<file path="config.mk">
export PLATFORM = asap7
export DESIGN_NAME = kim_lfsr16
export DESIGN_NICKNAME = d
export VERILOG_FILES = /design/src/rtl/kim_stream_checker_pkg.sv /design/src/rtl/kim_stream_checker_lfsr.sv
export SDC_FILE = /design/constraint.sdc
export NUM_CORES = 1
export LEC_CHECK = 0
export ABC_AREA = 1
export BUFFER_PORTS_ARGS = -buffer_cell BUFx2_ASAP7_75t_R
export CAP_MARGIN = 0
export CORE_MARGIN = 1
export CORE_UTILIZATION = 48
export CORNER = TC
export CTS_CLUSTER_SIZE = 14
export DETAILED_ROUTE_END_ITERATION = 7
export GPL_TIMING_DRIVEN = 0
export PLACE_DENSITY = 0.85
export SKIP_CTS_REPAIR_TIMING = 1
export SLEW_MARGIN = 20
export SYNTH_ARGS = -nofsm -noshare
export SYNTH_HDL_FRONTEND = slang
export SYNTH_SLANG_ARGS = --single-unit
</file>
<file path="constraint.sdc">
# times in ps, capacitances in fF
create_clock -name clk -period 135 [get_ports clk]
set_input_delay 20.25 -clock clk [delete_from_list [all_inputs] [get_ports clk]]
set_output_delay 20.25 -clock clk [all_outputs]
set_load 1 [all_outputs]
</file>
<file path="src/rtl/kim_stream_checker_pkg.sv">
// Shared encodings for the kim stream models: FSM states, ready modes, LFSR polynomial.
package kim_stream_checker_pkg;

  typedef enum logic [1:0] {
    S_IDLE = 2'b00,
    S_RUN  = 2'b01,
    S_DONE = 2'b10
  } state_e;

  typedef enum logic [1:0] {
    RM_ALWAYS  = 2'd0,
    RM_HALF    = 2'd1,
    RM_QUARTER = 2'd2,
    RM_ALT     = 2'd3
  } ready_mode_e;

  // Galois form of x^16+x^14+x^13+x^11+1, right-shifting
  localparam logic [15:0] LFSR_POLY = 16'hB400;

  function automatic logic [15:0] lfsr_step(input logic [15:0] s);
    return s[0] ? ((s >> 1) ^ LFSR_POLY) : (s >> 1);
  endfunction

endpackage

</file>
<file path="src/rtl/kim_stream_checker_lfsr.sv">
// 16-bit Galois LFSR, advances when en is high; seed reloaded only by reset.
module kim_lfsr16
  import kim_stream_checker_pkg::*;
#(
  parameter logic [15:0] SEED = 16'hACE1
) (
  input  logic        clk,
  input  logic        rst,
  input  logic        en,
  output logic [15:0] o_lfsr
);

  logic [15:0] lfsr_q;

  always_ff @(posedge clk) begin
    if (rst) begin
      lfsr_q <= SEED;
    end else if (en) begin
      lfsr_q <= lfsr_step(lfsr_q);
    end
  end

  assign o_lfsr = lfsr_q;

endmodule

</file>
==> results of run 1 <==
-- area by class of cell --
type | instances | area share, %
multi-input cells | 48 | 33.1
inverters | 18 | 6.24
repair buffers | 32 | 18.3
clock buffers | 3 | 1.44
flip-flops and latches | 16 | 30.7
well taps | 34 | 6.53
plain buffers | 3 | 3.65
-- worst reg2reg max path, stage by stage (launching register included) --
cell	delay (ps)
DFFHQNx1	66
BUFx3	26
XNOR2x2	35
OAI21x1	12
-- worst max path at each step --
stage | from | to | depth (start not counted)
after CTS | o_lfsr[0] | o_lfsr[0] | 2
after floorplan | o_lfsr[0] | o_lfsr[12] | 2
after detailed placement | o_lfsr[0] | o_lfsr[12] | 2
after global placement | o_lfsr[0] | o_lfsr[12] | 2
final | o_lfsr[0] | o_lfsr[0] | 2
after global routing | o_lfsr[0] | o_lfsr[0] | 2
-- through the flow --
step                      utilization, %  power, mW
after floorplan                        -      0.215
after global placement              61.4      0.231
after detailed placement            61.4      0.232
after CTS                           62.4      0.293
after global routing                69.6      0.322
final                               69.6      0.310
-- cell usage in the layout (no fill, tap or decap), types with 2 or more instances in the layout --
cell type,netlist,routed
NAND3x1,6,6
AO21x1,7,7
BUFx2,0,5
OAI21x1,3,3
AND2x2,7,7
DFFHQNx1,16,16
BUFx3,0,30
AOI21x1,3,3
XNOR2x2,3,3
INVx1,13,11
NAND2x1,12,12
NOR2x1,7,7
INVx2,3,5
BUFx6f,2,2
-- cell families after synthesis --
group	after synthesis	share of synthesized area, %
AO/OA/AOI/OAI	13	11.7
flip-flops	16	41.8
XOR/XNOR	3	4.31
AND/OR/NAND/NOR	32	29.0
buffers and inverters	21	13.2
-- power by group --
group	switching, mW	internal (mW)
sequential	0.00671	0.151
clock	0.0414	0.0232
combinational	0.0395	0.0480
-- layer usage --
metal | up-vias | track usage [%] | wire (µm)
M3 | 26 | 9.46 | 85
M7 | - | 0 | 0
M5 | 0 | 4.10 | 13
M4 | 14 | 1.81 | 12
M6 | 0 | 0 | 0
M1 | 323 | - | -
M2 | 367 | 9.69 | 69
==> out/metrics.yaml, run 1 <==
outcome: "finished with violations"
violations: "negative setup slack"
multi_input_area_um2: 5.03
numPortBuffers: 17
finalWorstSetupSlack_ps: -30.8
rows: 17
start_util_pct: 51.2
slowest_delay_ps: 65
grt_max_degree: 11
synth_seq_area_share_pct: 41.8
ios: 19
cts_sinks: 16
synth_fp_nets: 88
tritoncts: "built"
r2r_slack_ps: -13
worstPathArrival_ps: 146
drive_gt1_share_pct: 45.8
via_per_inst: 4.74
largest_reg_flops: 16
wl_um: 180
clockBufferDepth: 2
synth_commonest_cells: "16 x DFFHQNx1, 13 x INVx1, 12 x NAND2x1"
whs_ps: 15.2
die-area_um2: 46.6
grt_pass1_vias: 660
period_minus_slack_ps: 166
cp.required_ps: 115
min_path_type: "in -> reg"
dieWidth_um: 6.82
clock-skew-final_ps: 2.67
wl_per_cell_um: 1.17
grt_pass1_wl_um: 277
hold-path-endpoint: "o_lfsr[10]"
gp_congestion: 0.457
cts.clk_slew.worst_paths_ps: 27
synth.area.top_cells: "DFFHQNx1 42%, NAND2x1 9.4%, NAND3x1 8.6%, AND2x2 5.5%, AO21x1 5.5%"
power_per_cell_area_mw_per_mm2: 20400
slowest_stage: "DFFHQNx1"
fillers: 121
overflow: 0
regArea_um2: 4.67
cts_root_buf: "BUFx2"
ant_nets: 0
leakage_nw: 13.1
fin_area_um2: 15.2
nets: 125
ys_ff_latch: 16
r2r_start: "o_lfsr[0]"
fin_crit_sh_pct: 123
max_slew_margin_pct: 88.4
hold_depth: 4
synth_most_common_cell: "DFFHQNx1"
syn_area_per_cell_um2: 0.131
critPathLaunchType: "flop"
area_delta_synth_final_pct: 35.9
critPathBufInv: 2
drt_first_pass_iters: 2
syn_area_um2: 11.2
end_kind: "primary output"
postPlaceCellArea_um2: 13.4
critPathMaxFanout: 3
layout.cells.non_filler: 154
diodes: 0
ctsHtreeMaxLevel: 1
reg2reg_to: "o_lfsr[10]"
setup_viol: 20
ir_drop_uv: 7080
synth_top_area_share_pct: 41.8
clock.fmax_mhz: 6030
rr_worst_depth: 3
drtIter0Drc: 15
clk_latency_ps: 43
grt_setup_unrepaired: "yes"
drv_cap: 0
yosys_warnings: 1
path_delay_family: "flip-flops"
synth.largest_area_cell: "DFFHQNx1"
post-place-cells: 136
drc: 0
async_flop_share_pct: 0
grt_util_all_layers_pct: 5.05
dp_slack_ps: -6.46
dp_hpwl_um: 128
tightest_slew_ps: 37.0
crit_type: "reg -> out"
synth_ff_type: "DFFHQNx1"
holdCritStartpoint: "rst"
die_h_um: 6.82
vias: 730
cp_cell_sequence: "INVx2 > BUFx3"
slew_viol_final: 0
syn-instance-count: 85
cts_buffers: 3
ys_types: 15
finalHoldViolations: 0
core-area_um2: 21.8
finalSetupTns_ps: -358
No activity file was read; power rests on OpenSTA's default activity.
==> inputs of run 2 (changes only) <==
- CELL_PAD_IN_SITES_DETAIL_PLACEMENT: default -> 0
- CELL_PAD_IN_SITES_GLOBAL_PLACEMENT: default -> 1
- CORE_UTILIZATION: 48 -> 37
- PLACE_DENSITY: 0.85 -> 0.84
==> run 2 against run 1 <==
  * The flow still finishes with violations (negative setup slack)
  * Non-clock buffer count increased by 4
  * Die area increased by 21%
  * Sequential share of layout area decreased by 1.4 points
  * Global-route usage decreased by 1.2 points
  * Final area increased by 4.6%
  * Highest routed layer unchanged
  * Core utilization decreased by 16 points
==> out/metrics.yaml, run 2 (synthesized netlist as in run 1, its figures left out) <==
outcome: "finished with violations"
violations: "negative setup slack"
finalHoldViolations: 0
ir_drop_uv: 8040
max_slew_margin_pct: 88.1
tritoncts: "built"
post-place-cells: 142
numPortBuffers: 17
end_kind: "primary output"
cts_buffers: 3
slowest_stage: "DFFHQNx1"
slowest_delay_ps: 66
critPathBufInv: 2
wl_per_cell_um: 1.07
clk_latency_ps: 44
cts_sinks: 16
cp_cell_sequence: "INVx2 > BUFx3"
cp.required_ps: 115
nets: 129
worstPathArrival_ps: 143
drt_first_pass_iters: 2
ant_nets: 0
finalWorstSetupSlack_ps: -28.4
rows: 20
grt_pass1_vias: 694
core-area_um2: 29.5
vias: 763
min_path_type: "in -> reg"
drtIter0Drc: 4
path_delay_family: "flip-flops"
finalSetupTns_ps: -375
crit_type: "reg -> out"
wl_um: 176
clockBufferDepth: 2
slew_viol_final: 0
mostFrequentLayoutCell: "BUFx3"
largest_reg_flops: 16
fin_crit_sh_pct: 121
ctsHtreeMaxLevel: 1
clock.fmax_mhz: 6120
period_minus_slack_ps: 163
diodes: 0
dieWidth_um: 7.49
drv_cap: 0
tightest_slew_ps: 37.9
overflow: 0
setup_viol: 21
cts_root_buf: "BUFx2"
power_per_cell_area_mw_per_mm2: 20800
ios: 19
dp_hpwl_um: 124
fin_util_pct: 53.9
critPathMaxFanout: 3
grt_pass1_wl_um: 279
grt_util_all_layers_pct: 3.90
cts.clk_slew.worst_paths_ps: 30
grt_setup_unrepaired: "yes"
layout.cells.non_filler: 165
leakage_nw: 13.8
whs_ps: 12.7
mostFrequentLayoutCells: "34 x BUFx3, 16 x DFFHQNx1, 11 x INVx1, 11 x NAND2x1"
gp_congestion: 0.470
drive_gt1_share_pct: 48.8
clock-skew-final_ps: 3.47
grt_max_degree: 11
via_per_inst: 4.62
start_util_pct: 37.9
area_delta_synth_final_pct: 42.2
drc: 0
die-area_um2: 56.2
critPathLaunchType: "flop"
die_h_um: 7.49
==> run 2: layer usage <==
layer / share of wire (%) / wire (µm) / track usage [%]
M4: 5.1 / 9 / 1.96
M6: 0 / 0 / 0
M2: 42 / 74 / 8.07
M5: 5.1 / 9 / 2.30
M3: 46 / 81 / 6.99
M7: 0 / 0 / 0
==> run 2: power breakdown <==
part / switching, mW / internal, mW
logic: 0.0406 / 0.0513
registers: 0.00625 / 0.151
clock network: 0.0456 / 0.0364
==> run 2: path summary, 6_finish.rpt <==
kind	start	to	slack [ps]	cells after the start
setup / recovery	o_lfsr[0]	o_lfsr[0]	-28	2
hold / removal	rst	o_lfsr[10]	13	4
setup reg to reg	o_lfsr[0]	o_lfsr[13]	-13	3
hold reg to reg	o_lfsr[8]	o_lfsr[8]	66	2
==> run 2: metrics by stage <==
step / power [mW] / worst slack (ps) / instance area (µm²)
after floorplan: 0.215 / -1.98 / 11.2
after global placement: 0.232 / -6.05 / 13.6
after detailed placement: 0.232 / -5.48 / 13.6
after CTS: 0.310 / -47.7 / 13.9
after global routing: 0.342 / -34.5 / 15.9
final: 0.331 / -28.4 / 15.9
==> run 2: final cells by class <==
cell class | count | area, µm²
clock buffers | 4 | 0.335
flip-flops and latches | 16 | 4.67
well taps | 40 | 1.17
plain buffers | 3 | 0.554
fillers | 171 | 13.6
multi-input cells | 48 | 5.09
inverters | 18 | 0.948
repair buffers | 36 | 3.12
==> run 2: worst register-to-register path, stage delays in order (launching register included) <==
cell	delay [ps]
DFFHQNx1	66
BUFx3	24
XNOR2x2	34
OAI21x1	11
==> inputs of run 3 (changes only) <==
- ABC_AREA: 1 -> default
- CORE_UTILIZATION: 37 -> 36
- PLACE_DENSITY: 0.84 -> 0.83
==> run 3 against run 2 <==
  * The run still ends with negative setup slack unresolved
  * Register-to-register slack worse by 17 ps
  * Clock-buffer cell count is 1 lower
  * Die area fell by 3.1%
  * Maximum frequency decreased by 7.2%
  * Total power is 10% lower
  * Critical path depth stayed put
  * Critical endpoint unchanged
  * Synthesized cell count down 5.9%
  * Largest cell class is now flip-flops and latches
  * Sequential power about the same
==> out/metrics.yaml, run 3 <==
outcome: "finished with violations"
violations: "negative setup slack"
diodes: 0
slew_viol_final: 0
grt_pass1_wl_um: 282
drv_cap: 0
min_path_type: "in -> reg"
fin_crit_sh_pct: 130
overflow: 0
power_per_cell_area_mw_per_mm2: 20500
grt_pass1_vias: 673
dieWidth_um: 7.38
syn-instance-count: 80
critPathLaunchType: "flop"
cts.clk_slew.worst_paths_ps: 28
slowest_delay_ps: 77
m2_length_um: 78
clock.fmax_mhz: 5680
ir_drop_uv: 9930
cts_sinks: 16
synth_fp_nets: 83
core-area_um2: 27.4
gp_congestion: 0.478
max_slew_margin_pct: 81.3
period_minus_slack_ps: 176
drt_first_pass_iters: 2
synth_most_common_cell: "INVx1"
syn_area_per_cell_um2: 0.130
rows: 19
nets: 119
via_per_inst: 4.92
mostFrequentLayoutCells: "31 x BUFx3, 17 x INVx1, 15 x DFFHQNx1"
start_util_pct: 38.0
vias: 748
wl_m3_um: 68
drc: 0
leakage_nw: 13.8
ant_nets: 0
ios: 19
dp_hpwl_um: 125
finalHoldViolations: 0
synth_ff_type: "DFFHQNx1"
finalWorstSetupSlack_ps: -41.0
synth_commonest_cells: "17 x INVx1, 16 x DFFHQNx1, 13 x NAND2x1"
worstPathArrival_ps: 156
wl_m4_um: 18
async_flop_share_pct: 0
end_kind: "primary output"
grt_setup_unrepaired: "yes"
setup_viol: 23
slowest_stage: "DFFHQNx2"
numPortBuffers: 18
syn_area_um2: 10.4
critPathBufInv: 2
cp_cell_sequence: "INVx1 > BUFx3"
area_delta_synth_final_pct: 38.7
largest_reg_flops: 16
cts_root_buf: "BUFx2"
clockBufferDepth: 2
cts_buffers: 3
ys_types: 13
wl_um: 176
clock-skew-final_ps: 2.85
synth_seq_area_share_pct: 44.8
die_h_um: 7.38
dp_slack_ps: -26.5
total_power_mw: 0.296
synth_top_area_share_pct: 44.8
synth.largest_area_cell: "DFFHQNx1"
ctsHtreeMaxLevel: 1
drtIter0Drc: 22
fin_util_pct: 52.6
cp.required_ps: 115
synth.area.top_cells: "DFFHQNx1 45%, NAND2x1 11%, OA211x2 7.8%, INVx1 7.1%, AND2x4 7.0%"
grt_util_all_layers_pct: 4.33
clk_latency_ps: 43
tightest_slew_ps: 59.8
path_delay_family: "flip-flops"
grt_max_degree: 11
mostFrequentLayoutCell: "BUFx3"
critPathMaxFanout: 6
drive_gt1_share_pct: 51.8
die-area_um2: 54.4
tritoncts: "built"
ys_ff_latch: 16
crit_type: "reg -> out"
yosys_warnings: 1
wl_per_cell_um: 1.16
==> run 3: cell families (layout without fill, tap and decap cells) <==
group | count (synthesis) | in the layout | synth area share, %
flip-flops | 16 | 16 | 44.8
AO/OA/AOI/OAI | 15 | 15 | 14.8
buffers and inverters | 21 | 55 | 11.9
XOR/XNOR | 3 | 3 | 4.62
AND/OR/NAND/NOR | 25 | 25 | 23.8
==> run 3: area by class of cell <==
type                    instances  area [µm²]
plain buffers                   3       0.437
multi-input cells              43        4.51
fillers                       153        13.0
well taps                      38        1.11
clock buffers                   3       0.219
repair buffers                 31        2.68
flip-flops and latches         16        4.68
inverters                      18       0.802
==> run 3: worst paths after layout <==
kind,startpoint,endpoint,slack (ps),depth (start not counted)
worst max-delay path,o_lfsr[0],o_lfsr[0],-41,2
worst min-delay path,en,o_lfsr[0],22,4
worst max register to register,o_lfsr[0],o_lfsr[10],-30,3
worst min register to register,o_lfsr[5],o_lfsr[5],71,2
==> run 3: metal layers <==
| metal | vias up | part of all wire, % | GRT usage (%) |
|---|---|---|---|
| M7 | - | 0 | 0 |
| M6 | 0 | 0 | 0 |
| M5 | 0 | 5.7 | 2.69 |
| M4 | 13 | 10 | 2.31 |
| M3 | 40 | 39 | 7.06 |
| M2 | 382 | 44 | 9.59 |
| M1 | 313 | - | - |
==> run 3: worst min-delay path, stage by stage <==
cell and delay [ps]:
BUFx2 21, AND2x2 21, AO21x1 14, NAND2x1 7
==> run 3: per-stage QoR <==
| stage | cells | instance area [µm²] | hold WS (ps) | setup TNS (ps) |
|---|---|---|---|---|
| after floorplan | 80 | 10.4 | 45.0 | -60.3 |
| after global placement | 136 | 12.8 | 70.1 | -146 |
| after detailed placement | 136 | 12.8 | 70.9 | -151 |
| after CTS | 139 | 13.0 | 21.0 | -528 |
| after global routing | 152 | 14.4 | 22.2 | -580 |
| final | 152 | 14.4 | 21.6 | -459 |
==> run 3: where the power goes <==
part           total [mW]  switching, mW  internal, mW  leakage (nW)
clock              0.0658         0.0426        0.0232         0.205
combinational      0.0739         0.0279        0.0460          9.97
sequential          0.157        0.00658         0.150          3.63
